[config.mk]
export PLATFORM = asap7
export DESIGN_NAME = pong_game_controller
export DESIGN_NICKNAME = d
export VERILOG_FILES = /design/src/rtl/pong_game_controller.sv
export SDC_FILE = /design/constraint.sdc
export NUM_CORES = 1
export LEC_CHECK = 0
export BUFFER_PORTS_ARGS = -buffer_cell BUFx2_ASAP7_75t_R
export CAP_MARGIN = 20
export CORE_ASPECT_RATIO = 0.75
export CORE_MARGIN = 1
export CORE_UTILIZATION = 61
export CORNER = TC
export DETAILED_ROUTE_END_ITERATION = 7
export PLACE_DENSITY = 0.85
export SLEW_MARGIN = 20
export SYNTH_ARGS = -nofsm -noshare
export SYNTH_HDL_FRONTEND = slang
export SYNTH_SLANG_ARGS = --single-unit
[constraint.sdc]
# times in ps, capacitances in fF
create_clock -name clk -period 465 [get_ports clk]
set_input_delay 46.5 -clock clk [delete_from_list [all_inputs] [get_ports clk]]
set_output_delay 46.5 -clock clk [all_outputs]
set_load 1 [all_outputs]
[src/rtl/pong_game_controller.sv]
// pong_game_controller: match sequencer for Pong. Owns the game FSM, the
// frame-counted serve / post-point delays, both scores and win detection.
module pong_game_controller #(
    parameter int WIN_SCORE          = 7,   // 1..15
    parameter int SERVE_DELAY_FRAMES = 60,  // 1..255
    parameter int POINT_PAUSE_FRAMES = 90   // 1..255
) (
    input  logic       clk,
    input  logic       reset,        // async, active-low
    input  logic       start,
    input  logic       pause,
    input  logic       frame_tick,
    input  logic       miss_left,
    input  logic       miss_right,
    output logic       game_on,
    output logic       ball_reset,
    output logic       serve_dir,
    output logic [3:0] score_left,
    output logic [3:0] score_right,
    output logic [1:0] winner,
    output logic [2:0] state_out
);

    typedef enum logic [2:0] {
        S_IDLE      = 3'd0,
        S_SERVE     = 3'd1,
        S_PLAY      = 3'd2,
        S_PAUSED    = 3'd3,
        S_POINT     = 3'd4,
        S_GAME_OVER = 3'd5
    } state_t;

    localparam logic [3:0] WIN_S   = 4'(WIN_SCORE);
    localparam logic [7:0] SERVE_D = 8'(SERVE_DELAY_FRAMES);
    localparam logic [7:0] POINT_D = 8'(POINT_PAUSE_FRAMES);

    localparam logic [1:0] WIN_NONE  = 2'b00;
    localparam logic [1:0] WIN_LEFT  = 2'b01;
    localparam logic [1:0] WIN_RIGHT = 2'b10;

    state_t     state, state_n;
    logic [3:0] score_l_n, score_r_n;
    logic [1:0] winner_n;
    logic       serve_dir_n;
    logic [7:0] cnt, cnt_n;
    logic       start_q;
    logic       start_rise;
    logic       delay_done;
    logic [3:0] score_l_inc, score_r_inc;

    assign start_rise = start & ~start_q;

    // A zero count can only appear through corruption; treat it as expired
    // so the FSM can never get stuck in a delay state.
    assign delay_done = (cnt <= 8'd1);

    // Saturating increments keep scores from ever passing WIN_SCORE.
    assign score_l_inc = (score_left  >= WIN_S) ? score_left  : score_left  + 4'd1;
    assign score_r_inc = (score_right >= WIN_S) ? score_right : score_right + 4'd1;

    // State, scores, winner, serve direction, counter and start edge register.
    always_ff @(posedge clk or negedge reset) begin
        if (!reset) begin
            state       <= S_IDLE;
            score_left  <= 4'd0;
            score_right <= 4'd0;
            winner      <= WIN_NONE;
            serve_dir   <= 1'b1;
            cnt         <= 8'd0;
            start_q     <= 1'b0;
        end else begin
            state       <= state_n;
            score_left  <= score_l_n;
            score_right <= score_r_n;
            winner      <= winner_n;
            serve_dir   <= serve_dir_n;
            cnt         <= cnt_n;
            start_q     <= start;
        end
    end

    // Next-state and datapath updates; every field holds unless a case changes it.
    always_comb begin
        state_n     = state;
        score_l_n   = score_left;
        score_r_n   = score_right;
        winner_n    = winner;
        serve_dir_n = serve_dir;
        cnt_n       = cnt;

        case (state)
            S_IDLE, S_GAME_OVER: begin
                // serve_dir is left alone so the loser of the last point serves.
                if (start_rise) begin
                    score_l_n = 4'd0;
                    score_r_n = 4'd0;
                    winner_n  = WIN_NONE;
                    cnt_n     = SERVE_D;
                    state_n   = S_SERVE;
                end
            end

            S_SERVE: begin
                if (frame_tick) begin
                    if (delay_done) state_n = S_PLAY;
                    else            cnt_n   = cnt - 8'd1;
                end
            end

            S_POINT: begin
                if (frame_tick) begin
                    if (delay_done) begin
                        cnt_n   = SERVE_D;
                        state_n = S_SERVE;
                    end else begin
                        cnt_n = cnt - 8'd1;
                    end
                end
            end

            S_PLAY: begin
                if (miss_left && miss_right) begin
                    // Simultaneous misses void the point.
                    cnt_n   = POINT_D;
                    state_n = S_POINT;
                end else if (miss_left) begin
                    score_r_n   = score_r_inc;
                    serve_dir_n = 1'b0;
                    if (score_r_inc == WIN_S) begin
                        winner_n = WIN_RIGHT;
                        state_n  = S_GAME_OVER;
                    end else begin
                        cnt_n   = POINT_D;
                        state_n = S_POINT;
                    end
                end else if (miss_right) begin
                    score_l_n   = score_l_inc;
                    serve_dir_n = 1'b1;
                    if (score_l_inc == WIN_S) begin
                        winner_n = WIN_LEFT;
                        state_n  = S_GAME_OVER;
                    end else begin
                        cnt_n   = POINT_D;
                        state_n = S_POINT;
                    end
                end else if (pause) begin
                    state_n = S_PAUSED;
                end
            end

            S_PAUSED: begin
                if (!pause) state_n = S_PLAY;
            end

            default: state_n = S_IDLE;
        endcase
    end

    // Output decode straight from the state register.
    always_comb begin
        game_on    = (state == S_PLAY);
        ball_reset = (state == S_IDLE) || (state == S_SERVE) ||
                     (state == S_POINT) || (state == S_GAME_OVER);
        state_out  = state;
    end

endmodule

Word-level counts from Yosys, hierarchy flattened:

Index checks and enable logic that the tools add are counted.
Widths: inputs -> output; s select.

* register bits after elaboration: 23
* logic and storage cells: 99
* output and inout port bits: 16
* bits of input ports: 7

* add/subtract/negate cells: 3
* magnitude comparators: 3
* eq/ne operators: 25
* bitwise operators: 3
* multiplexer cells: 43
* reduce and logical (&&, ||, !) cells: 15

Operators by type and width (number)
* $mux 8: 10
* $mux 4: 8
* $pmux 8 s4: 1
* $mux 3: 10
* $ne 2x2->1 const B: 11
* $pmux 4 s2: 2
* $pmux 3 s5: 1
* $mux 2: 6
* $add 4x1->4 const B: 2
* $eq 4x3->1 const B: 2
* $ge 4x3->1 const B: 2
* $le 8x1->1 const B: 1
* $ne 4x4->1 const B: 2
* $reduce_and 8->1: 1
* $sub 8x1->8 const B: 1
* $reduce_and 7->1: 1
* $eq 3x2->1 const B: 2
* $eq 3x3->1 const B: 2
* $ne 3x2->1 const B: 2
* $reduce_and 6->1: 1
* $ne 5x4->1 const B: 1
* $reduce_and 5->1: 1
* $mux 1: 4
* $ne 4x3->1 const B: 1
* 13 further kinds: 17

Logic depth before layout (Yosys ltp):

Gate-level depths: netlist of the first run.

* depth in word-level cells: 8
* gate-level depth with buffers: 7
* depth with buffers taken out: 6

Worst setup path after synthesis of the first run:

No wires, ideal clock.

* path kind: register to register
* start point: reg state[1] (netlist: state_out[1])
* end point: reg cnt[2]
* setup time: 18.9 ps
* data required time: 446.1 ps
* stages on the path, launching flop included: 8
* slack: 161.4 ps
* arrival time: 284.7 ps
* clock period less this slack: 303.6 ps
* path buffers: 2
* path through: DFFASRHQNx1 INVx1 BUFx3 OR3x1 OA211x2 BUFx6f NAND3x2 OA21x2

* longest elaborated chain between the ends: 4
* elaborated cells on any way between the ends: 16
* those cells by class: 11 x eq/ne; 1 x mux; 4 x reduce/logical

Ends and longest elaborated chain
* start, declared: line 41 `state_t state, state_n;`
* start signal, assigned: line 72 `state <= state_n;`
* $eq 3x3->1 / $logic_not 3->1 (equally long branches): line 91 `case (state)`
* $reduce_or 2->1: line 91
* $reduce_bool 4->1 (no line) / $ne 2x2->1 (equally long branches)
* $reduce_and 8->1 (no line)
* end signal, assigned: line 77 `cnt <= cnt_n;`
* end, declared: line 45 `logic [7:0] cnt, cnt_n;`

Several ways; a longest one is shown, not always the timed one.
A chain may end at the register's enable or synchronous reset.

Worst setup path in the final report of the first run:

* start point: reg state[1] (netlist: state_out[1])
* end point: reg cnt[7]

The elaborated chain is that of the path after synthesis.

==> out/results.ini, run 1 <==
[sta]
fin_crit_sh_pct=76.79
period_minus_slack_ps=357.1
rsz0062_at_grt=no
max_freq_mhz=2801
setup_viol=0
hold_viol_final=0
slew_viol_final=0
maxSlewHeadroom_pct=67.02
setup_tns_ps=0
final.setup_skew_ps=4.156
worst_pin_slew_ps=105.5

[status]
run_status=finished clean

[placement]
gp_congestion=0.5206
place.detailed.instances=251
port_buffers=22
dp_hpwl_um=358.8

[finish]
area_delta_synth_final_pct=13.50
stdcell_count=256
diodes=0
drive_above_1_share_pct=30.28
nNetsFinal=226

[route]
wire_per_inst_um=1.875
wl_um=480
drtPass1Iterations=3
drcViolationCount=0
drt_iter0_markers=64
viasPerCell=7.348
num_vias=1881
antenna_left=0

[global_routing]
grt_max_degree=24
grt_pass1_wl_um=804
grt_usage_pct=9.257
globalRouteOverflowTotal=0
grt_pass1_vias=1674

[clock_tree]
insertion_delay_ps=49
clkTransAtPathRegs_ps=38
numCtsBuffers=3
cts_max_level=1
cts_num_sinks=23
ctsResizeCount=0
clk_path_buf_depth=2
cts-root-buf=BUFx2
hold_buffers=1
cts_tree=done
postCtsSetupRepairBufs=0

[setup_path]
reg2regPathDepth=6
worstPathMaxFanout=15
r2r_slack_ps=108
timing_worst_setup_path_type=register to register
crit_start=state_out[1]
startpoint_type=register
cp.required_ps=499
r2r-end=cnt[7]
r2r_start=state_out[1]
end_kind=register
arrival_ps=391

[logic_synthesis]
syn_area_um2=23.77
syn_inst=178
netlist.area_leader.share_pct=36.69
synthTopCellsByCount=DFFASRHQNx1, INVx1, AO21x1
ys.flop_type=DFFASRHQNx1
seq_area_frac_synth_pct=36.69
synth-async-reset-ratio_pct=100.0
postSynthAreaPerCell_um2=0.1335
yosysWarnings=1
synthMostInstantiatedCell=DFFASRHQNx1
synth.area.top_cells=DFFASRHQNx1, AO21x1, AOI21x1
ys_ff_latch=23
synth.largest_area_cell=DFFASRHQNx1
synth.distinct_cells=35

[floorplan]
ioPinCount=23
core_um2=36.57
die_x_um=9.207
start_util_pct=64.99
die_h_um=7.405
rows=19
die_area_um2=68.18

[power_and_ir_drop]
powerDensity_nw_per_um2=12680
ir_worst_vdd_uv=3654
p_leak_nw=18.33

[run]
cap_viol_max_count=0

[worst_hold_path]
hold_path.class=input port to asynchronous set/reset pin

## kinds of logic (layout without fill, tap and decap cells)
family / count (synthesis) / in the layout / synth area share, %
AOI/OAI and AO/OA: 56 / 56 / 26.87
xor gates and xnor gates: 3 / 3 / 2.086
buffers and inverters: 31 / 49 / 7.914
DFF: 23 / 23 / 36.69
other: 1 / 23 / 0.1840
and+or+nand+nor: 64 / 64 / 26.26
## metrics by stage
step	cell area, um^2	utilization (%)	power [mW]	setup WS (ps)	hold slack (ps)
2_1_floorplan	24.73	-	0.2929	161.4	19.83
3_3_place_gp	26.61	72.77	0.3098	127.8	52.99
3_5_place_dp	26.61	72.77	0.3144	121.5	53.49
4_1_cts	26.97	73.76	0.3401	114.5	5.394
5_1_grt	26.97	73.76	0.3545	98.97	4.112
6_report	26.97	73.76	0.3420	107.9	4.659
## routing by layer
layer  routed length, um  vias up  GRT usage [%]
M7                     0        -              0
M4                    72       13          3.129
M5                    10        0          1.490
M6                     0        0              0
M1                     -      686              -
M2                   176     1005          23.11
M3                   220      177          17.46
## sequential cells by signal, summed over array words and instances, names as in the netlist
register	flops
serve_dir	1
start_q	1
cnt	8
score_right	4
state_out	3
winner	2
score_left	4
## how the worst max path moves through the flow
stage / end / depth (start not counted) / slack [ps]
after floorplan: cnt[2] / 7 / 161
after global placement: cnt[7] / 5 / 128
after detailed placement: cnt[7] / 5 / 121
after CTS: cnt[7] / 6 / 115
after global routing: cnt[7] / 6 / 99
final: cnt[7] / 6 / 108
## layout make-up
cell class	instances	area, um^2
repair buffers	24	1.764
flip-flops and latches	23	8.719
fillers	186	9.594
inverters	21	0.9623
tie cells	23	1.006
well taps	38	1.108
clock buffers	4	0.2916
multi-input cells	123	13.12
## power breakdown
part           internal [mW]  total (mW)  switching (mW)
Combinational         0.0998       0.222           0.122
Sequential            0.0713      0.0940          0.0227
Clock                0.00881      0.0262          0.0174
## cell usage in the layout (no fill, tap or decap), drive strengths merged, types with 2 or more instances in the layout
master,instances
NAND3,2
DFFASRHQN,23
AND4,6
AND3,11
OA21,11
AOI21,11
AND2,11
INV,21
OR3,8
OAI21,3
OA211,4
BUF,28
TIEHI,23
AO32,3
NAND2,11
XNOR2,2
NOR2,6
OR4,2
AND5,5
OAI22,4
AO21,16
## worst max-delay path, cell delays in order, from the launching register on
cell and delay, ps:
DFFASRHQNx1 61, BUFx3 32, INVx1 48, OR3x2 63
OA211x2 59, NAND3x2 40, OA21x2 33
Note: power is estimated with default switching activity, not from simulation.
==> run 2: changes to the inputs <==
- CORE_UTILIZATION: 61 -> 58
- PLACE_DENSITY: 0.85 -> 0.81
- clock period: 465 -> 340 ps (I/O delays scaled with it)
==> run 2 against run 1 <==
Effect of this change: wire length up 0.21%; register-to-register slack worse by 100 ps; first-iteration DRC count down 45%; sequential cell count unchanged; cell area up 2.2%; via count down 0.53%; critical endpoint is now cnt[2]; setup slack worse by 100 ps; largest cell class unchanged; core utilization down 4.2 points; critical path depth down 1; global-route usage down 0.82 points.
==> out/results.ini, run 2 (same netlist as run 1, synthesis figures left out) <==
[status]
run_status=finished clean

[sta]
final.setup_skew_ps=4.672  ; +0.5161 ps
setup_tns_ps=0  ; unchanged
rsz0062_at_grt=no
maxSlewHeadroom_pct=67.72  ; +0.70 points
max_freq_mhz=3015  ; +7.7%
hold_viol_final=0  ; unchanged
slew_viol_final=0  ; unchanged
setup_viol=0  ; unchanged
worst_pin_slew_ps=103.3  ; -2.248 ps
fin_crit_sh_pct=97.55  ; +21 points
period_minus_slack_ps=331.7  ; -25.39 ps

[finish]
reg.largest.list=cnt (8), score_left (4), score_right (4)
regMostFlops=cnt
layout_commonest_cell=BUFx2
drive_above_1_share_pct=31.84  ; +1.6 points
final_cell_mix=BUFx2, DFFASRHQNx1, TIEHIx1
area_delta_synth_final_pct=16.01
diodes=0  ; unchanged
nNetsFinal=231  ; +2.2%
final_util_pct=69.52  ; -4.2 points
largest_reg_flops=8  ; unchanged

[placement]
port_buffers=22  ; unchanged
gp_congestion=0.5585  ; +7.3%
dp_hpwl_um=363.5  ; +1.3%

[setup_path]
critPathTopFamily=flip-flops
cp_cell_sequence=XOR2x1, OR3x2, OA211x2, NAND3x2, OA21x2
r2r_slack_ps=8  ; -100 ps
cp_slowest_stage_delay_ps=93  ; +30 ps
end_kind=register
r2r-end=cnt[2]
r2r_start=state_out[2]
slowest_stage=DFFASRHQNx1
timing_worst_setup_path_type=register to register
startpoint_type=register
cp.required_ps=376  ; -124 ps
worstPathMaxFanout=8  ; -7
reg2regPathDepth=5  ; -1
worst-path-buf-inv=0  ; -2
arrival_ps=367  ; -24 ps

[floorplan]
die_h_um=7.543  ; +1.9%
core_um2=39.66  ; +8.5%
rows=20  ; +1
die_x_um=9.391  ; +2.0%
die_area_um2=70.84  ; +3.9%
ioPinCount=23  ; unchanged
start_util_pct=59.92  ; -5.1 points

[worst_hold_path]
hold_path.class=input port to asynchronous set/reset pin

[clock_tree]
postCtsSetupRepairBufs=0  ; unchanged
numCtsBuffers=3  ; unchanged
cts_tree=done
insertion_delay_ps=49  ; about the same
cts_max_level=1  ; unchanged
cts_num_sinks=23  ; unchanged
clk_path_buf_depth=2  ; unchanged
cts-root-buf=BUFx2
clkTransAtPathRegs_ps=41  ; +2 ps

[route]
drcViolationCount=0  ; unchanged
viasPerCell=7.114  ; -3.2%
drtPass1Iterations=3  ; unchanged
wl_um=481  ; +0.21%
wire_per_inst_um=1.829  ; -2.5%
drt_iter0_markers=35  ; -45%
antenna_left=0  ; unchanged
wl_m3_um=229  ; +4.1%
m2_length_um=180  ; +2.3%
m4WireLength_um=61  ; -15%
num_vias=1871  ; -0.53%

[global_routing]
grt_pass1_vias=1693  ; +1.1%
globalRouteOverflowTotal=0  ; unchanged
grt_pass1_wl_um=782  ; -2.7%
grt_usage_pct=8.439  ; -0.82 points
grt_max_degree=24  ; unchanged

[run]
cap_viol_max_count=0  ; unchanged

[power_and_ir_drop]
seqPwrFrac_pct=25.7  ; -1.8 points
p_sw_share_pct=46.35  ; -1.0 points
pwr-share-comb_pct=64.7  ; about the same
p_int_mw=0.2597  ; +44%
p_leak_nw=19.12  ; +4.3%
ir_worst_vdd_uv=5784  ; +58%
switching_power_mw=0.2244  ; +39%
clockPowerShare_pct=9.6  ; +1.9 points
powerDensity_nw_per_um2=17560  ; +38%

run 2: final cells by class:
class                   instances  area (um^2)
fillers                       226        12.09
multi-input cells             123        13.12
repair buffers                 29        2.172
tie cells                      23        1.006
flip-flops and latches         23        8.719
clock buffers                   4       0.4228
inverters                      21       0.9623
well taps                      40        1.166
run 2: power groups by stage:
stage	clock network (mW)	registers, mW	logic, mW
floorplan	0	0.120	0.280
global placement	0	0.126	0.304
detailed placement	0	0.127	0.309
CTS	0.0472	0.124	0.311
global route	0.0496	0.126	0.325
finish	0.0467	0.124	0.313
run 2: worst max-delay path by stage:
stage                       startpoint      to  slack, ps  depth (start not counted)
after global placement    state_out[0]  cnt[7]         25                          5
after global routing      state_out[0]  cnt[7]          5                          5
after floorplan           state_out[1]  cnt[2]         36                          7
after detailed placement  state_out[2]  cnt[2]         21                          5
final                     state_out[2]  cnt[2]          8                          5
after CTS                 state_out[2]  cnt[2]         12                          5
run 2: what timing repair did:
action / in CTS / in global routing
endpoints found under the hold margin: 23 / 0
hold buffers: 3 / 0
gates resized for setup: 0 / 0
run 2: metal layers:
layer	global-route usage, %	up-vias	part of all wire (%)
M7	0	-	0
M1	-	697	-
M3	16.22	154	48
M5	1.273	0	1.9
M6	0	0	0
M2	20.85	1006	37
M4	2.962	14	13
run 2: per-stage QoR:
step / power [mW] / hold slack, ps / instances / area (um^2) / setup slack (ps)
final: 0.4841 / 6.176 / 263 / 27.57 / 8.329
after global routing: 0.5008 / 7.898 / 263 / 27.57 / 5.488
after CTS: 0.4826 / 7.725 / 263 / 27.57 / 12.30
after detailed placement: 0.4355 / 40.47 / 256 / 26.93 / 20.51
after global placement: 0.4297 / 40.44 / 256 / 26.93 / 25.40
after floorplan: 0.4005 / 7.332 / 200 / 24.73 / 36.38
==> run 3: changes to the inputs <==
- CORE_UTILIZATION: 58 -> 60
- CTS_BUF_LIST: default -> BUFx4_ASAP7_75t_R
- PLACE_DENSITY: 0.81 -> 0.83
- clock period: 340 -> 367 ps (I/O delays scaled with it)
==> run 3 against run 2 <==
Effect of this change: global-route usage fell by 0.060 points; cell area fell by 0.74%; largest power group unchanged; core utilization rose by 4.2 points; largest cell class unchanged; power fell by 8.9%; non-clock buffer count fell by 1; combinational power fell by 7.7%; die area fell by 2.5%; count of clock-buffer cells in the layout fell by 1; first-iteration DRC count fell by 34%; critical path type unchanged; setup slack improved by 38 ps; wire length fell by 4.0%.
==> out/results.ini, run 3 (same netlist as run 1, synthesis figures left out) <==
[floorplan]
die_x_um=9.267  ; -1.3%
die_h_um=7.450  ; -1.2%
core_um2=37.12  ; -6.4%
die_area_um2=69.04  ; -2.5%
rows=19  ; -5.0%
start_util_pct=64.02  ; +4.1 points
ioPinCount=23  ; unchanged

[sta]
setup_tns_ps=0  ; unchanged
hold_viol_final=0  ; unchanged
fin_crit_sh_pct=87.48  ; -10 points
maxSlewHeadroom_pct=67.76  ; about the same
rsz0062_at_grt=no
period_minus_slack_ps=321.0  ; -10.63 ps
setup_ws_ps=45.96  ; +37.63 ps
max_freq_mhz=3115  ; +3.3%
setup_viol=0  ; unchanged
slew_viol_final=0  ; unchanged
final.setup_skew_ps=3.360  ; -1.312 ps
worst_pin_slew_ps=103.2  ; -0.1421 ps

[global_routing]
grt_use_m4_pct=2.809  ; -0.15 points
grt_usage_pct=8.379  ; -0.060 points
use_m2_pct=21.16  ; +0.31 points
globalRouteOverflowTotal=0  ; unchanged
grt_max_degree=24  ; unchanged
grt_pass1_wl_um=778  ; -0.51%
grt_use_m3_pct=15.53  ; -0.69 points
top_usage_layer=M2
grt_pass1_vias=1690  ; -0.18%

[power_and_ir_drop]
ir_worst_vdd_uv=4514  ; -22%
powerDensity_nw_per_um2=16120  ; -8.2%
p_leak_nw=18.87  ; -1.3%

[placement]
port_buffers=22  ; unchanged
dp_hpwl_um=350.6  ; -3.5%
gp_congestion=0.5460  ; -2.2%
place.detailed.instances=253  ; -1.2%
placed_area_um2=26.78  ; -0.54%
pre_cts_ws_ps=54.69  ; +34.18 ps

[setup_path]
crit_start=state_out[1]
worstPathMaxFanout=12  ; +4
slowest_stage=OR3x2
end_kind=register
cp.required_ps=406  ; +30 ps
cp_slowest_stage_delay_ps=64  ; -29 ps
cp_cell_sequence=INVx1, OR3x2, OA211x2, NAND3x2, OA21x2
arrival_ps=360  ; -8 ps
timing_worst_setup_path_type=register to register
startpoint_type=register
worst-path-buf-inv=1  ; +1
r2r_start=state_out[1]
critPathTopFamily=simple AND/OR/NAND/NOR gates

[route]
drcViolationCount=0  ; unchanged
wire_per_inst_um=1.777  ; -2.8%
wl_um=462  ; -4.0%
viasPerCell=7.173  ; +0.83%
drt_iter0_markers=23  ; -34%
antenna_left=0  ; unchanged
drtPass1Iterations=4  ; +1
num_vias=1865  ; -0.32%

[clock_tree]
numCtsBuffers=3  ; unchanged
insertion_delay_ps=54  ; +5 ps
clkTransAtPathRegs_ps=26  ; -14 ps
clk_path_buf_depth=2  ; unchanged
cts_max_level=1  ; unchanged
ctsResizeCount=0  ; unchanged
cts-root-buf=BUFx4
cts_tree=done
cts_num_sinks=23  ; unchanged

[finish]
diodes=0  ; unchanged
final_cell_mix=BUFx2, DFFASRHQNx1, TIEHIx1
layout_commonest_cell=BUFx2
stdcell_area_um2=27.37  ; -0.74%
nNetsFinal=230  ; -0.43%
largest_reg_flops=8  ; unchanged
reg.largest.list=cnt (8), score_left (4), score_right (4)
area_delta_synth_final_pct=15.16
regMostFlops=cnt
stdcell_count=260  ; -1.1%
drive_above_1_share_pct=31.53  ; -0.31 points

[run]
cap_viol_max_count=0  ; unchanged

[status]
run_status=finished clean

[worst_hold_path]
hold_path.class=input port to asynchronous set/reset pin

run 3: routing by layer:
metal | share of wire [%] | wire length [um]
M3 | 47 | 217
M7 | 0 | 0
M2 | 39 | 178
M4 | 12 | 55
M5 | 2.2 | 10
M6 | 0 | 0
run 3: area by class of cell:
cell class                      instances  area (um^2)
Tie cell                               23        1.006
Inverter                               21       0.9623
Clock inverter                          1      0.05832
Multi-Input combinational cell        123        13.12
Sequential cell                        23        8.719
Clock buffer                            3       0.3062
Tap cell                               38        1.108
Timing Repair Buffer                   28        2.085
Fill cell                             189        9.754
run 3: what timing repair did:
action | in CTS | in global routing
hold endpoints to repair | 23 | 0
setup buffers | 0 | 0
setup endpoints to repair | 0 | 0
hold buffers | 3 | 0
run 3: per-stage QoR:
| step | hold WS (ps) | power [mW] | util (%) |
|---|---|---|---|
| finish | 7.731 | 0.4411 | 73.72 |
| CTS | 9.941 | 0.4397 | 73.72 |
| global placement | 43.18 | 0.3968 | 72.15 |
| detailed placement | 43.27 | 0.4002 | 72.15 |
| global route | 10.55 | 0.4566 | 73.72 |
| floorplan | 10.03 | 0.3711 | - |
run 3: worst paths after layout:
| kind | slack (ps) | cells after the start | end |
|---|---|---|---|
| setup reg to reg | 46 | 5 | cnt[2] |
| hold / removal | 8 | 2 | cnt[3] |
| min in group clk | 17 | 3 | start_q |
| setup / recovery | 46 | 5 | cnt[2] |
| max in group asynchronous | 309 | 2 | serve_dir |
| hold reg to reg | 58 | 1 | cnt[6] |
run 3: power by group:
| part | total [mW] | switching [mW] | internal (mW) |
|---|---|---|---|
| combinational | 0.289 | 0.159 | 0.129 |
| clock | 0.0388 | 0.0232 | 0.0156 |
| sequential | 0.114 | 0.0230 | 0.0907 |
